### config.mk
export PLATFORM = asap7
export DESIGN_NAME = sys_arr_ctrl
export DESIGN_NICKNAME = d
export VERILOG_FILES = /design/src/rtl/sys_arr_pkg.sv /design/src/rtl/sys_arr_skew.sv /design/src/rtl/sys_arr_ctrl.sv
export SDC_FILE = /design/constraint.sdc
export NUM_CORES = 1
export LEC_CHECK = 0
export BUFFER_PORTS_ARGS = -buffer_cell BUFx4_ASAP7_75t_R
export CAP_MARGIN = 25
export CORE_MARGIN = 1
export CORE_UTILIZATION = 45
export CORNER = BC
export CTS_CLUSTER_SIZE = 16
export DETAILED_ROUTE_END_ITERATION = 16
export PLACE_DENSITY = 0.73
export SLEW_MARGIN = 20
export SYNTH_ARGS = -nofsm -noshare
export SYNTH_HDL_FRONTEND = slang
export SYNTH_SLANG_ARGS = --single-unit
export TNS_END_PERCENT = 100
### constraint.sdc
# times in ps, capacitances in fF
create_clock -name CLK -period 280 [get_ports CLK]
set_clock_uncertainty 15 [all_clocks]
set_input_delay 56 -clock CLK [delete_from_list [all_inputs] [get_ports CLK]]
set_output_delay 56 -clock CLK [all_outputs]
set_load 2 [all_outputs]
### src/rtl/sys_arr_pkg.sv
// sys_arr_pkg: shared types and constants for the systolic array sequencer.
package sys_arr_pkg;

  localparam int DATA_W = 8;
  localparam int ACC_W  = 16;

  typedef enum logic [2:0] {
    IDLE,
    LOAD,
    CLEAR,
    FEED,
    FLUSH,
    DONE
  } state_t;

  // Bit offset of C[i][j] in the packed result; C[0][0] sits in the top slice.
  function automatic int c_off(input int i, input int j, input int m);
    return ACC_W * (m * m - 1 - (i * m + j));
  endfunction

endpackage

### src/rtl/sys_arr_skew.sv
// sys_arr_skew: combinational diagonal skew of the A/B buffers for feed step t.
// Lane i of a_vec carries A[i][t-i] and lane j of b_vec carries B[t-j][j];
// lanes whose index falls outside 0..M-1 carry zero padding.
module sys_arr_skew
  import sys_arr_pkg::*;
#(
  parameter int M   = 3,
  parameter int T_W = 3
) (
  input  logic [DATA_W*M-1:0] a_buf [M],
  input  logic [DATA_W*M-1:0] b_buf [M],
  input  logic [T_W-1:0]      t,
  output logic [DATA_W*M-1:0] a_vec,
  output logic [DATA_W*M-1:0] b_vec
);

  // Lane i picks element k of its row/column where i + k equals the step.
  always_comb begin
    a_vec = '0;
    b_vec = '0;
    for (int i = 0; i < M; i++) begin
      for (int k = 0; k < M; k++) begin
        if (int'(t) == i + k) begin
          a_vec[DATA_W*i +: DATA_W] = a_buf[i][DATA_W*k +: DATA_W];
          b_vec[DATA_W*i +: DATA_W] = b_buf[i][DATA_W*k +: DATA_W];
        end
      end
    end
  end

endmodule

### src/rtl/sys_arr_ctrl.sv
// sys_arr_ctrl: load / clear / feed / flush sequencer that owns an MxM systolic
// array. Optional build macro SYS_ARR_CTRL_PERF_EN adds perf_cycles/perf_jobs.
// Handshakes (ld_vld/ld_rdy, res_vld/res_rdy): a beat transfers on a rising CLK
// edge where valid and ready are both high; res_vld and res_c stay stable until
// that edge, and neither side may make ready depend combinationally on valid.
module sys_arr_ctrl
  import sys_arr_pkg::*;
#(
  parameter int M      = 3,
  parameter int PE_LAT = 1
) (
  input  logic                 CLK,
  input  logic                 rst,
  input  logic                 ld_vld,
  output logic                 ld_rdy,
  input  logic [DATA_W*M-1:0]  ld_a_row,
  input  logic [DATA_W*M-1:0]  ld_b_col,
  output logic                 arr_rst,
  output logic                 arr_vld_in,
  output logic                 arr_rdy_out,
  output logic [DATA_W*M-1:0]  arr_a,
  output logic [DATA_W*M-1:0]  arr_b,
  input  logic [ACC_W*M*M-1:0] arr_c,
  output logic                 res_vld,
  input  logic                 res_rdy,
  output logic [ACC_W*M*M-1:0] res_c,
`ifdef SYS_ARR_CTRL_PERF_EN
  output logic [31:0]          perf_cycles,
  output logic [15:0]          perf_jobs,
`endif
  output state_t               dbg_state
);

  localparam int K_W    = (M > 1) ? $clog2(M) : 1;
  localparam int T_W    = $clog2(3 * M - 1);
  localparam int F_W    = (PE_LAT > 1) ? $clog2(PE_LAT) : 1;
  localparam int T_LAST = 3 * M - 3;

  state_t                state;
  logic [K_W-1:0]        k_cnt;
  logic [T_W-1:0]        t_cnt;
  logic [F_W-1:0]        f_cnt;
  logic                  clr_q;
  logic [DATA_W*M-1:0]   a_buf [M];
  logic [DATA_W*M-1:0]   b_buf [M];
  logic [T_W-1:0]        t_sel;
  logic [DATA_W*M-1:0]   skew_a;
  logic [DATA_W*M-1:0]   skew_b;

  assign dbg_state = state;
  assign arr_rst   = rst | clr_q;

  // Outputs are registered, so the skew is computed for the step about to be
  // presented: step 0 while leaving CLEAR, step t+1 while in FEED step t.
  assign t_sel = (state == FEED) ? t_cnt + T_W'(1) : '0;

  sys_arr_skew #(
    .M   (M),
    .T_W (T_W)
  ) u_skew (
    .a_buf (a_buf),
    .b_buf (b_buf),
    .t     (t_sel),
    .a_vec (skew_a),
    .b_vec (skew_b)
  );

  // Operand buffers: row k of A and column k of B captured on load beat k.
  always_ff @(posedge CLK) begin
    if (ld_vld && ld_rdy) begin
      a_buf[k_cnt] <= ld_a_row;
      b_buf[k_cnt] <= ld_b_col;
    end
  end

  // Sequencer FSM with all control and array-side outputs registered.
  always_ff @(posedge CLK) begin
    if (rst) begin
      state       <= IDLE;
      k_cnt       <= '0;
      t_cnt       <= '0;
      f_cnt       <= '0;
      clr_q       <= 1'b0;
      ld_rdy      <= 1'b0;
      arr_vld_in  <= 1'b0;
      arr_rdy_out <= 1'b0;
      arr_a       <= '0;
      arr_b       <= '0;
      res_vld     <= 1'b0;
      res_c       <= '0;
    end else begin
      case (state)
        IDLE: begin
          state  <= LOAD;
          ld_rdy <= 1'b1;
          k_cnt  <= '0;
        end
        LOAD: begin
          if (ld_vld) begin
            if (k_cnt == K_W'(M - 1)) begin
              state  <= CLEAR;
              ld_rdy <= 1'b0;
              clr_q  <= 1'b1;
              k_cnt  <= '0;
            end else begin
              k_cnt <= k_cnt + K_W'(1);
            end
          end
        end
        CLEAR: begin
          clr_q       <= 1'b0;
          state       <= FEED;
          t_cnt       <= '0;
          arr_vld_in  <= 1'b1;
          arr_rdy_out <= 1'b1;
          arr_a       <= skew_a;
          arr_b       <= skew_b;
        end
        FEED: begin
          if (t_cnt == T_W'(T_LAST)) begin
            state <= FLUSH;
            f_cnt <= '0;
            arr_a <= '0;
            arr_b <= '0;
          end else begin
            t_cnt <= t_cnt + T_W'(1);
            arr_a <= skew_a;
            arr_b <= skew_b;
          end
        end
        FLUSH: begin
          if (f_cnt == F_W'(PE_LAT - 1)) begin
            state       <= DONE;
            res_c       <= arr_c;
            res_vld     <= 1'b1;
            arr_vld_in  <= 1'b0;
            arr_rdy_out <= 1'b0;
          end else begin
            f_cnt <= f_cnt + F_W'(1);
          end
        end
        DONE: begin
          if (res_rdy) begin
            res_vld <= 1'b0;
            state   <= LOAD;
            ld_rdy  <= 1'b1;
            k_cnt   <= '0;
          end
        end
        default: state <= IDLE;
      endcase
    end
  end

`ifdef SYS_ARR_CTRL_PERF_EN
  logic [31:0] run_cnt;

  // Job timing: run_cnt restarts on entry to LOAD; its final value plus the
  // current cycle is published when DONE is entered. Jobs count handshakes.
  always_ff @(posedge CLK) begin
    if (rst) begin
      run_cnt     <= '0;
      perf_cycles <= '0;
      perf_jobs   <= '0;
    end else begin
      if (state == IDLE || (state == DONE && res_rdy)) begin
        run_cnt <= '0;
      end else if (state != DONE && run_cnt != '1) begin
        run_cnt <= run_cnt + 32'd1;
      end
      if (state == FLUSH && f_cnt == F_W'(PE_LAT - 1)) begin
        perf_cycles <= (run_cnt == '1) ? run_cnt : run_cnt + 32'd1;
      end
      if (res_vld && res_rdy) begin
        perf_jobs <= perf_jobs + 16'd1;
      end
    end
  end
`endif

endmodule

### Word level (Yosys, flattened, before mapping)

Index checks and enable logic that the tools add are counted.

* register bits: 349
* input port bits: 196
* output and inout bits: 200
* word-level logic and storage cells: 115

* add/sub/neg operators: 3
* $lt $le $gt $ge: 2
* equality and inequality tests: 17
* muxes and demuxes: 54
* bitwise operators: 3
* reductions and logical operators: 19

Operator list (number)
* bitwise mux 72 bit: 2
* 2-to-1 mux 8 bit: 18
* case mux 24 bit (2 select lines): 2
* 2-to-1 mux 24 bit: 3
* demux 24 bit (select 2 bit): 1
* 2-to-1 mux 3 bit: 7
* == test 3 bit (second input constant): 6
* case mux 3 bit (6 select lines): 1
* 2-to-1 mux 1 bit: 10
* inequality test 2 bit (second input constant): 5
* nonzero test 2 bit: 5
* == test 3 x 2 -> 1 bit (second input constant): 3
* AND reduction 3 bit: 3
* case mux 1 bit (2 select lines): 4
* AND reduction 2 bit: 4
* logical NOT 3 bit: 2
* 2-to-1 mux 2 bit: 3
* case mux 2 bit (3 select lines): 1
* case mux 3 bit (2 select lines): 1
* AND reduction 5 bit: 1
* AND reduction 4 bit: 1
* adder 3 x 1 -> 3 bit (second input constant): 1
* == test 3 x 1 -> 1 bit (second input constant): 1
* greater-or-equal comparator 3 bit (second input constant): 1
* 11 further kinds: 12

### Depth between registers and ports, before layout

Gate-level depths: netlist (run 1).

* depth in word-level cells: 8
* depth in mapped cells: 7

### Cells and area by module

A second synthesis (run 1) with hierarchy kept.

* cell total of the unflattened synthesis: 1797
* area total of the unflattened synthesis: 221.601 um^2

By module, submodules not included
* sys_arr_ctrl: times used 1, cells an instance 1589, area an instance 201.306 um^2
* sys_arr_skew: times used 1, cells an instance 208, area an instance 20.295 um^2

### Worst setup path after synthesis (run 1)

No wires, ideal clock.

* path kind: input to output
* start: input port rst
* end: output port arr_rst
* arrival: 156.0 ps
* required time: 209.0 ps
* setup slack: 53.0 ps
* cell stages on the path: 5
* cells stage by stage: BUFx2 > INVx1 > BUFx2 > BUFx2 > NAND2x1

* word-level cells in the longest chain between the ends: 1

RTL lines
* start: declaration: RTL line sys_arr_ctrl.sv:13 `input logic rst,`
* bitwise OR 1 bit: RTL line sys_arr_ctrl.sv:51 `assign arr_rst = rst | clr_q;`
* end: declaration: RTL line sys_arr_ctrl.sv:18 `output logic arr_rst,`

No other way between the ends.

### Final worst setup path (run 1)

* start: register state[2], in the netlist dbg_state[2]
* end: output port dbg_state[2]

RTL lines
* start: declaration: RTL line sys_arr_ctrl.sv:39 `state_t state;`
* start signal: assignment: RTL line sys_arr_ctrl.sv:79 `state <= IDLE;`
* start signal: assignment: RTL line sys_arr_ctrl.sv:94 `state <= LOAD;`
* start signal: assignment: RTL line sys_arr_ctrl.sv:101 `state <= CLEAR;`
* end: declaration: RTL line sys_arr_ctrl.sv:31 `output state_t dbg_state`

No word-level cell between the ends.

==> results of run 1 <==
sequential cells by signal, summed over array words and instances (netlist names):
register and cells:
b_buf 72, k_cnt 2, dbg_state 3, ld_rdy 1, res_vld 1, t_cnt 3, arr_a 24, clr_q 1
arr_rdy_out 1, a_buf 72, arr_b 24, res_c 144
synthesized netlist by cell type (all sizes together):
cell type  instances  share of area [%]
OR3                6               0.26
AOI22              1              0.073
AND3               6               0.26
OA211            146                8.5
AND2               4               0.17
INV              206                4.5
AO21             341                 15
NOR2             145                6.3
AOI21             53                3.1
AOI221             4               0.41
AO31               1               0.12
OR4                4               0.20
AND4               6               0.31
NAND2              6               0.26
DFFHQN           348                 51
AOI211             1              0.087
OA22               5               0.36
OA21               8               0.41
BUF              131                5.1
OR2                2              0.087
OA222             44                3.8
OAI21              1              0.058
stage by stage:
step / hold WS, ps / cells / TNS (ps) / setup slack (ps) / total power, W
floorplan: 25.7 / 1469 / 0 / 53.0 / 0.00324
global placement: 27.9 / 1929 / 0 / 60.6 / 0.00345
detailed placement: 27.4 / 1929 / 0 / 58.1 / 0.00346
CTS: 0.0337 / 2266 / 0 / 5.70 / 0.00514
global route: -0.160 / 2335 / -0.724 / -0.724 / 0.00528
finish: 5.22 / 2335 / 0 / 11.0 / 0.00515
worst max-delay path by stage:
stage	start	endpoint	slack, ps	depth (start not counted)
final	dbg_state[2]	dbg_state[2]	11	3
after detailed placement	ld_vld	b_buf[34]	58	5
after floorplan	rst	arr_rst	53	5
after CTS	dbg_state[2]	dbg_state[2]	6	3
after global routing	dbg_state[2]	dbg_state[2]	-0.7	3
after global placement	dbg_state[2]	clr_q	61	6
where the power goes:
part           switching [W]  total (W)  internal, W
sequential          0.000194    0.00256      0.00237
clock               0.000676    0.00164     0.000959
combinational       0.000389   0.000956     0.000567
total                0.00126    0.00515      0.00389
critical path: cells and delay by family (launching register included):
family	cells	cell delay (ps)
buffers and inverters	3	73
flip-flops	1	43
what timing repair did:
| item | CTS | global route |
|---|---|---|
| setup buffers | 0 | 0 |
| gates resized for setup | 1 | 1 |
| hold buffers | 270 | 69 |
| endpoints found under the hold margin | 289 | 69 |
| endpoints found under the setup margin | 1 | 1 |
cells by family after synthesis:
family	count (synthesis)
AOI/OAI and AO/OA	605
buffers and inverters	337
DFF	348
and+or+nand+nor	179
layout make-up:
class	instances	area (µm²)	share of cell area (%)
Clock buffer	67	10.6	3.86
Clock inverter	1	0.117	0.0424
Inverter	206	9.10	3.31
Multi-Input combinational cell	784	79.7	29.0
Sequential cell	348	101	36.9
Tap cell	154	4.49	1.63
Timing Repair Buffer	775	69.3	25.2
routing by layer:
metal | wire length (µm) | share of wire, %
M7 | 0 | 0
M6 | 0 | 0
M5 | 228 | 4.2
M4 | 790 | 14
M3 | 2540 | 46
M2 | 1940 | 35
placed cells by master, fill, tap and decap left out:
master | synthesis | final
OA22x2 | 5 | 5
BUFx24 | 0 | 2
AOI221x1 | 4 | 4
NAND2x1 | 6 | 5
AND3x1 | 6 | 6
OA21x2 | 8 | 8
BUFx2 | 102 | 351
BUFx4f | 0 | 6
OR4x1 | 4 | 4
OR2x2 | 2 | 2
AND2x2 | 4 | 4
BUFx12 | 0 | 5
AO21x1 | 341 | 341
AOI21x1 | 53 | 53
NOR2x1 | 145 | 145
AOI211x1 | 1 | 1
OA211x2 | 146 | 146
BUFx6f | 4 | 12
BUFx4 | 0 | 400
BUFx8 | 0 | 37
INVx2 | 2 | 2
INVx1 | 204 | 203
AOI22x1 | 1 | 1
DFFHQNx1 | 348 | 348
AND4x1 | 6 | 3
AND4x2 | 0 | 3
OA222x2 | 44 | 44
INVx5 | 0 | 1
AO31x2 | 1 | 1
BUFx3 | 25 | 29
OR3x1 | 6 | 6
OAI21x1 | 1 | 1
INVx6 | 0 | 1
NAND2x2 | 0 | 1
==> run_results.csv, run 1 <==
group,metric,value,unit
status,run_status,"finished, final reports clean",
synth,syn_nets,1665,
sta,fin_crit,269,ps
worst_setup_path,r2r-end,"res_c[35]",
worst_setup_path,crit_chain,"BUFx3, INVx5, BUFx4",
sta,slew_violations,0,
placed_design,place_area,239,µm²
drt,drc,0,
floorplanning,dieArea,533,µm²
synth,syn_inst,1469,
layout,n_fill_cell,1956,
global_routing,grt_max_degree,86,
drt,wirelength,5490,µm
synth,synth_compound_area_share,31.8,%
drt,ant_nets,0,
worst_setup_path,cp_slowest_cell,"DFFHQNx1",
global_routing,grt_use_m3,22.3,%
clock_tree,clk_latency,75,ps
synth,synthSimpleGateAreaFrac,7.89,%
global_routing,grt_pass1_wl,8130,µm
worst_hold_path,whs_endpoint,"res_c[31]",
power,vdd_ir_drop_max,0.00638,V
worst_setup_path,critPathMaxFanout,27,
worst_setup_path,cp-start-kind,"flop",
clock_tree,htree_levels,2,
clock_tree,clock-root-buffer,"BUFx4",
floorplanning,io_pins,396,
synth,seq_area_frac_synth,50.7,%
worst_setup_path,r2r_slack,27,ps
worst_hold_path,hp-class,"input port to flop",
global_routing,m2_usage,27.7,%
drt,vias_per_cell,7.14,
clock_tree,clock_path_buffers,3,
worst_setup_path,cp.required,209,ps
synth,ys_ff_latch,348,
synth,synthAdderAreaFrac,0,%
clock_tree,path_clk_slew,13,ps
worst_setup_path,r2r_cells,5,
drt,vias,16700,
global_routing,first_global_vias,15000,
sta,max_freq,3.72,GHz
clock_tree,numCtsBuffers,41,
placed_design,io_buffer_count,395,
layout,final_util,62.8,%
floorplanning,coreArea,438,µm²
drt,drt_iter0_drc,471,
floorplanning,rows,77,
synth,avgSynthCellArea,0.136,µm²
synth,yosys_warnings,1,
sta,slew_headroom,39.3,%
sta,hold_viol,0,
worst_hold_path,min_delay_path_depth,3,
worst_hold_path,hold_start,"arr_c[31]",
layout,n_antenna_cell,0,
layout,synthToLayoutAreaGrowth,37.2,%
layout,nets,2352,
synth,yosysUniqueCellTypes,25,
synth,synth_xor_area_share,0,%
layout,fin_area,275,µm²
worst_setup_path,slowest_delay,43,ps
layout,drive_above_1_share,48.6,%
placed_design,gp_congestion,0.546,
power,power.leakage,184,nW
sta,setup_viol,0,
global_routing,busiest_layer,"M2",
global_routing,grt-ovfl-total,0,
sta,finalCritPeriodShare,96.1,%
sta,worstMarginPinSlew,194,ps
worst_setup_path,cp-end-kind,"output pin",
clock_tree,clock_sinks,348,
job,maxCapViolCount,0,
worst_setup_path,r2r_start,"dbg_state[1]",
drt,first_pass_iters,4,
clock_tree,cts_tree,"built",
floorplanning,start_util,45.7,%
floorplanning,die_w,23.1,µm
worst_setup_path,crit_type,"flop to output pin",
synth,netlist_area,200,µm²
worst_setup_path,worstPathArrival,198,ps
power,power_density,18700,nW/µm²
synth,synth_comb_area_leader,"compound AO/OA/AOI/OAI gates",
global_routing,m4_usage,4.13,%
drt,routedWlPerCell,2.35,µm
global_routing,track_usage,11.7,%
floorplanning,die_h,23.1,µm
placed_design,dp_hpwl,3520,µm
Power figures use the tool's default switching activity.
==> inputs of run 2 (changes only) <==
Settings changed: CTS_BUF_LIST from default to BUFx8_ASAP7_75t_R.
==> run_results.csv, run 2 (synthesis gave the netlist of run 1 again) <==
group,metric,value,unit
drt,first_pass_iters,4,
clock_tree,path_clk_slew,12,ps
drt,dr_wl_m3,2300,µm
layout,largest_register_ffs,144,
floorplanning,coreArea,438,µm²
worst_hold_path,hold_start,"arr_c[44]",
layout,reg.largest.list,"res_c (144), a_buf (72), b_buf (72)",
layout,synthToLayoutAreaGrowth,30.4,%
drt,ant_nets,0,
worst_setup_path,crit_chain,"BUFx3, INVx3, BUFx4",
layout,regMostFlops,"res_c",
global_routing,first_global_vias,14000,
floorplanning,start_util,45.7,%
floorplanning,die_h,23.1,µm
clock_tree,cts_tree,"built",
worst_setup_path,r2r_slack,23,ps
drt,routedWlPerCell,2.38,µm
layout,seq_area,101,µm²
placed_design,dp_hpwl,3520,µm
layout,nets,2182,
layout,final_cell_mix,"BUFx4 (395), DFFHQNx1 (348), AO21x1 (341)",
sta,final.setup.tns,0,ps
clock_tree,clk_latency,64,ps
worst_hold_path,min_delay_path_depth,2,
sta,rsz0062_at_grt,"no",
sta,slew_headroom,35.8,%
floorplanning,io_pins,396,
drt,drt_iter0_drc,450,
sta,fin_crit,268,ps
clock_tree,clock_sinks,348,
worst_setup_path,r2r-end,"res_c[30]",
job,maxCapViolCount,0,
sta,setup_viol,0,
global_routing,grt_max_degree,86,
global_routing,track_usage,11.2,%
worst_setup_path,timing.critical_path.from,"dbg_state[2]",
drt,vias,15600,
worst_hold_path,hp-class,"input port to flop",
global_routing,grt_pass1_wl,7750,µm
floorplanning,die_w,23.1,µm
layout,drive_above_1_share,43.7,%
layout,multiInputGateArea,79.7,µm²
placed_design,io_buffer_count,395,
layout,n_antenna_cell,0,
worst_setup_path,worstPathArrival,197,ps
worst_setup_path,crit_type,"flop to output pin",
clock_tree,numCtsBuffers,41,
power,power.leakage,175,nW
worst_setup_path,cp_slowest_cell,"DFFHQNx1",
worst_setup_path,cp.required,209,ps
worst_setup_path,cp-start-kind,"flop",
global_routing,grt-ovfl-total,0,
clock_tree,htree_levels,2,
worst_setup_path,r2r_start,"dbg_state[1]",
sta,max_freq,3.73,GHz
worst_setup_path,r2r_cells,5,
worst_setup_path,slowest_delay,41,ps
floorplanning,dieArea,533,µm²
drt,wl_m4,730,µm
clock_tree,cts_setup_buffers,0,
worst_setup_path,critPathMaxFanout,27,
drt,drc,0,
layout,final_util,59.6,%
layout,n_fill_cell,2078,
sta,finalCritPeriodShare,95.8,%
power,vdd_ir_drop_max,0.00574,V
drt,vias_per_cell,7.22,
placed_design,gp_congestion,0.546,
sta,slew_violations,0,
sta,hold_viol,0,
power,power_density,18900,nW/µm²
layout,final_common_cell,"BUFx4",
worst_setup_path,cp-end-kind,"output pin",
drt,wirelength,5160,µm
clock_tree,clock-root-buffer,"BUFx8",
sta,worstMarginPinSlew,205,ps
floorplanning,rows,77,
drt,routedLengthm2,1920,µm
clock_tree,clock_path_buffers,3,
worst_hold_path,whs_endpoint,"res_c[44]",
status,run_status,"finished, final reports clean",
clock_tree,ctsResizeCount,0,
## run 2: where the power goes
group | internal (W) | total, W | switching, W
registers | 0.00237 | 0.00256 | 0.000194
logic | 0.000527 | 0.000901 | 0.000373
clock network | 0.000793 | 0.00147 | 0.000679
## run 2: critical path: cells and delay by family (launching register included)
family / cells / cell delay, ps
flops: 1 / 41
buf+inv: 3 / 83
## run 2: cell type report
| class | count | share of cell area, % |
|---|---|---|
| timing repair buffer | 605 | 21.8 |
| multi-input combinational | 784 | 30.5 |
| clock buffer | 48 | 3.22 |
| inverter | 206 | 3.47 |
| clock inverter | 20 | 0.424 |
| tap | 154 | 1.72 |
| sequential | 348 | 38.9 |
## run 2: what timing repair did
item / in CTS / in global routing
hold buffers: 120 / 49
endpoints found under the hold margin: 216 / 49
setup endpoints to repair: 0 / 1
## run 2: worst max path at each step
stage / end / slack [ps] / cells past startpoint
after floorplan: arr_rst / 53 / 5
after global placement: clr_q / 61 / 6
after detailed placement: b_buf[34] / 58 / 5
after CTS: dbg_state[2] / 0.7 / 4
after global routing: dbg_state[2] / 4 / 3
final: dbg_state[2] / 12 / 3
## run 2: layer usage
metal | share of wire (%) | up-vias | track usage, %
M7 | 0 | - | 0
M3 | 45 | 1196 | 20.9
M1 | - | 6058 | -
M4 | 14 | 247 | 4.29
M5 | 4.1 | 4 | 3.11
M6 | 0 | 0 | 0
M2 | 37 | 8130 | 26.9
## run 2: per-stage QoR
stage               power, W  setup WS [ps]  cells  hold slack (ps)  area, µm²
CTS                  0.00493          0.668   2117           0.0204        258
global route         0.00506           4.44   2165           0.0418        261
floorplan            0.00324           53.0   1469             25.7        200
finish               0.00493           11.8   2165             3.22        261
global placement     0.00345           60.6   1929             27.9        239
detailed placement   0.00346           58.1   1929             27.4        239
==> inputs of run 3 (changes only) <==
Settings changed: PLACE_DENSITY 0.73 to 0.81.
==> run_results.csv, run 3 (synthesis gave the netlist of run 1 again) <==
group,metric,value,unit
sta,setup_viol,0,
floorplanning,dieArea,533,µm²
layout,final_cell_mix,"BUFx4 (395), DFFHQNx1 (348), AO21x1 (341)",
clock_tree,ctsResizeCount,0,
job,maxCapViolCount,0,
floorplanning,coreArea,438,µm²
drt,drc,0,
floorplanning,start_util,45.7,%
drt,vias_per_cell,7.27,
placed_design,place_area,239,µm²
floorplanning,io_pins,396,
global_routing,first_global_vias,14500,
floorplanning,die_h,23.1,µm
worst_setup_path,crit_chain,"BUFx3, INVx1, BUFx4",
clock_tree,clk_latency,64,ps
sta,hold_viol,0,
clock_tree,htree_levels,2,
layout,regMostFlops,"res_c",
sta,slew_violations,0,
layout,synthToLayoutAreaGrowth,31.3,%
sta,slew_headroom,54.7,%
global_routing,grt-ovfl-total,0,
drt,wl_m4,789,µm
worst_setup_path,crit_buf_inv,3,
drt,drt_iter0_drc,593,
worst_hold_path,hp-class,"input port to flop",
drt,topRoutingLayerUsed,"M5",
worst_setup_path,cp-start-kind,"flop",
worst_setup_path,critPathMaxFanout,11,
worst_setup_path,cp_slowest_cell,"DFFHQNx1",
floorplanning,die_w,23.1,µm
clock_tree,cts_tree,"built",
placed_design,io_buffer_count,395,
drt,ant_nets,0,
sta,final.setup.tns,0,ps
power,power.leakage,176,nW
drt,routedLengthm2,1840,µm
sta,max_freq,3.81,GHz
clock_tree,path_clk_slew,12,ps
drt,first_pass_iters,4,
clock_tree,clock_path_buffers,3,
sta,finalCritPeriodShare,93.8,%
drt,wirelength,5210,µm
sta,worstMarginPinSlew,145,ps
layout,nets,2202,
sta,rsz0062_at_grt,"no",
layout,n_antenna_cell,0,
global_routing,grt_pass1_wl,7910,µm
floorplanning,rows,77,
layout,reg.largest.list,"res_c (144), a_buf (72), b_buf (72)",
global_routing,grt_max_degree,79,
power,vdd_ir_drop_max,0.00662,V
drt,routedWlPerCell,2.38,µm
layout,fin_area,263,µm²
global_routing,track_usage,11.4,%
power,power_density,18900,nW/µm²
layout,largest_register_ffs,144,
worst_setup_path,cp.required,209,ps
clock_tree,numCtsBuffers,41,
drt,vias,15900,
status,run_status,"finished, final reports clean",
placed_design,dp_hpwl,3540,µm
worst_setup_path,cp-end-kind,"output pin",
placed_design,gp_congestion,0.546,
worst_setup_path,worstPathArrival,192,ps
clock_tree,clock-root-buffer,"BUFx8",
layout,drive_above_1_share,44.0,%
clock_tree,clock_sinks,348,
worst_setup_path,crit_type,"flop to output pin",
drt,dr_wl_m3,2370,µm
layout,final_common_cell,"BUFx4",
worst_setup_path,slowest_delay,37,ps
worst_setup_path,cp_top_family,"buffers and inverters",
sta,fin_crit,263,ps
run 3: worst paths after layout:
path | from | endpoint | slack, ps | depth (start not counted)
setup / recovery | dbg_state[0] | dbg_state[0] | 17 | 3
hold / removal | arr_c[10] | res_c[10] | 4 | 2
setup reg to reg | dbg_state[1] | res_c[82] | 53 | 5
hold reg to reg | arr_a[7] | arr_a[7] | 29 | 1
run 3: cell type report:
class                           count  area (µm²)
Fill cell                        1909         175
Inverter                          206        9.05
Sequential cell                   348         101
Multi-Input combinational cell    784        79.7
Clock buffer                       50        8.75
Tap cell                          154        4.49
Clock inverter                     24        1.27
Timing Repair Buffer              625        58.3
run 3: where the power goes:
part           internal [W]  switching (W)  leakage [nW]  total (W)
Clock              0.000828       0.000683          8.25    0.00151
Combinational      0.000531       0.000374           113   0.000905
Sequential          0.00237       0.000198          54.5    0.00256
run 3: worst register-to-register path: stages, from the launching register on:
cell and delay [ps]:
DFFHQNx1 38, BUFx3 24, AND2x2 25, BUFx6f 22, AO21x1 75, OA211x2 26
run 3: metal layers:
layer	global-route usage, %	vias up
M7	0	-
M3	21.6	1294
M2	26.9	8299
M6	0	0
M4	4.03	230
M5	3.35	0
M1	-	6104
run 3: what timing repair did:
action / 4_1_cts / 5_1_grt
setup buffers: 0 / 0
hold endpoints to repair: 251 / 33
hold buffers: 155 / 33
run 3: stage by stage:
stage                     utilization, %  power (W)  setup slack [ps]  hold WS [ps]  std cells
final                               60.1    0.00498              17.5          3.85       2191
after floorplan                        -    0.00324              53.0          25.7       1469
after global routing                60.1    0.00511              5.08       -0.0399       2191
after CTS                           59.5    0.00498              15.2        0.0125       2158
after global placement              54.6    0.00345              52.4          29.3       1929
after detailed placement            54.6    0.00346              52.9          28.0       1929
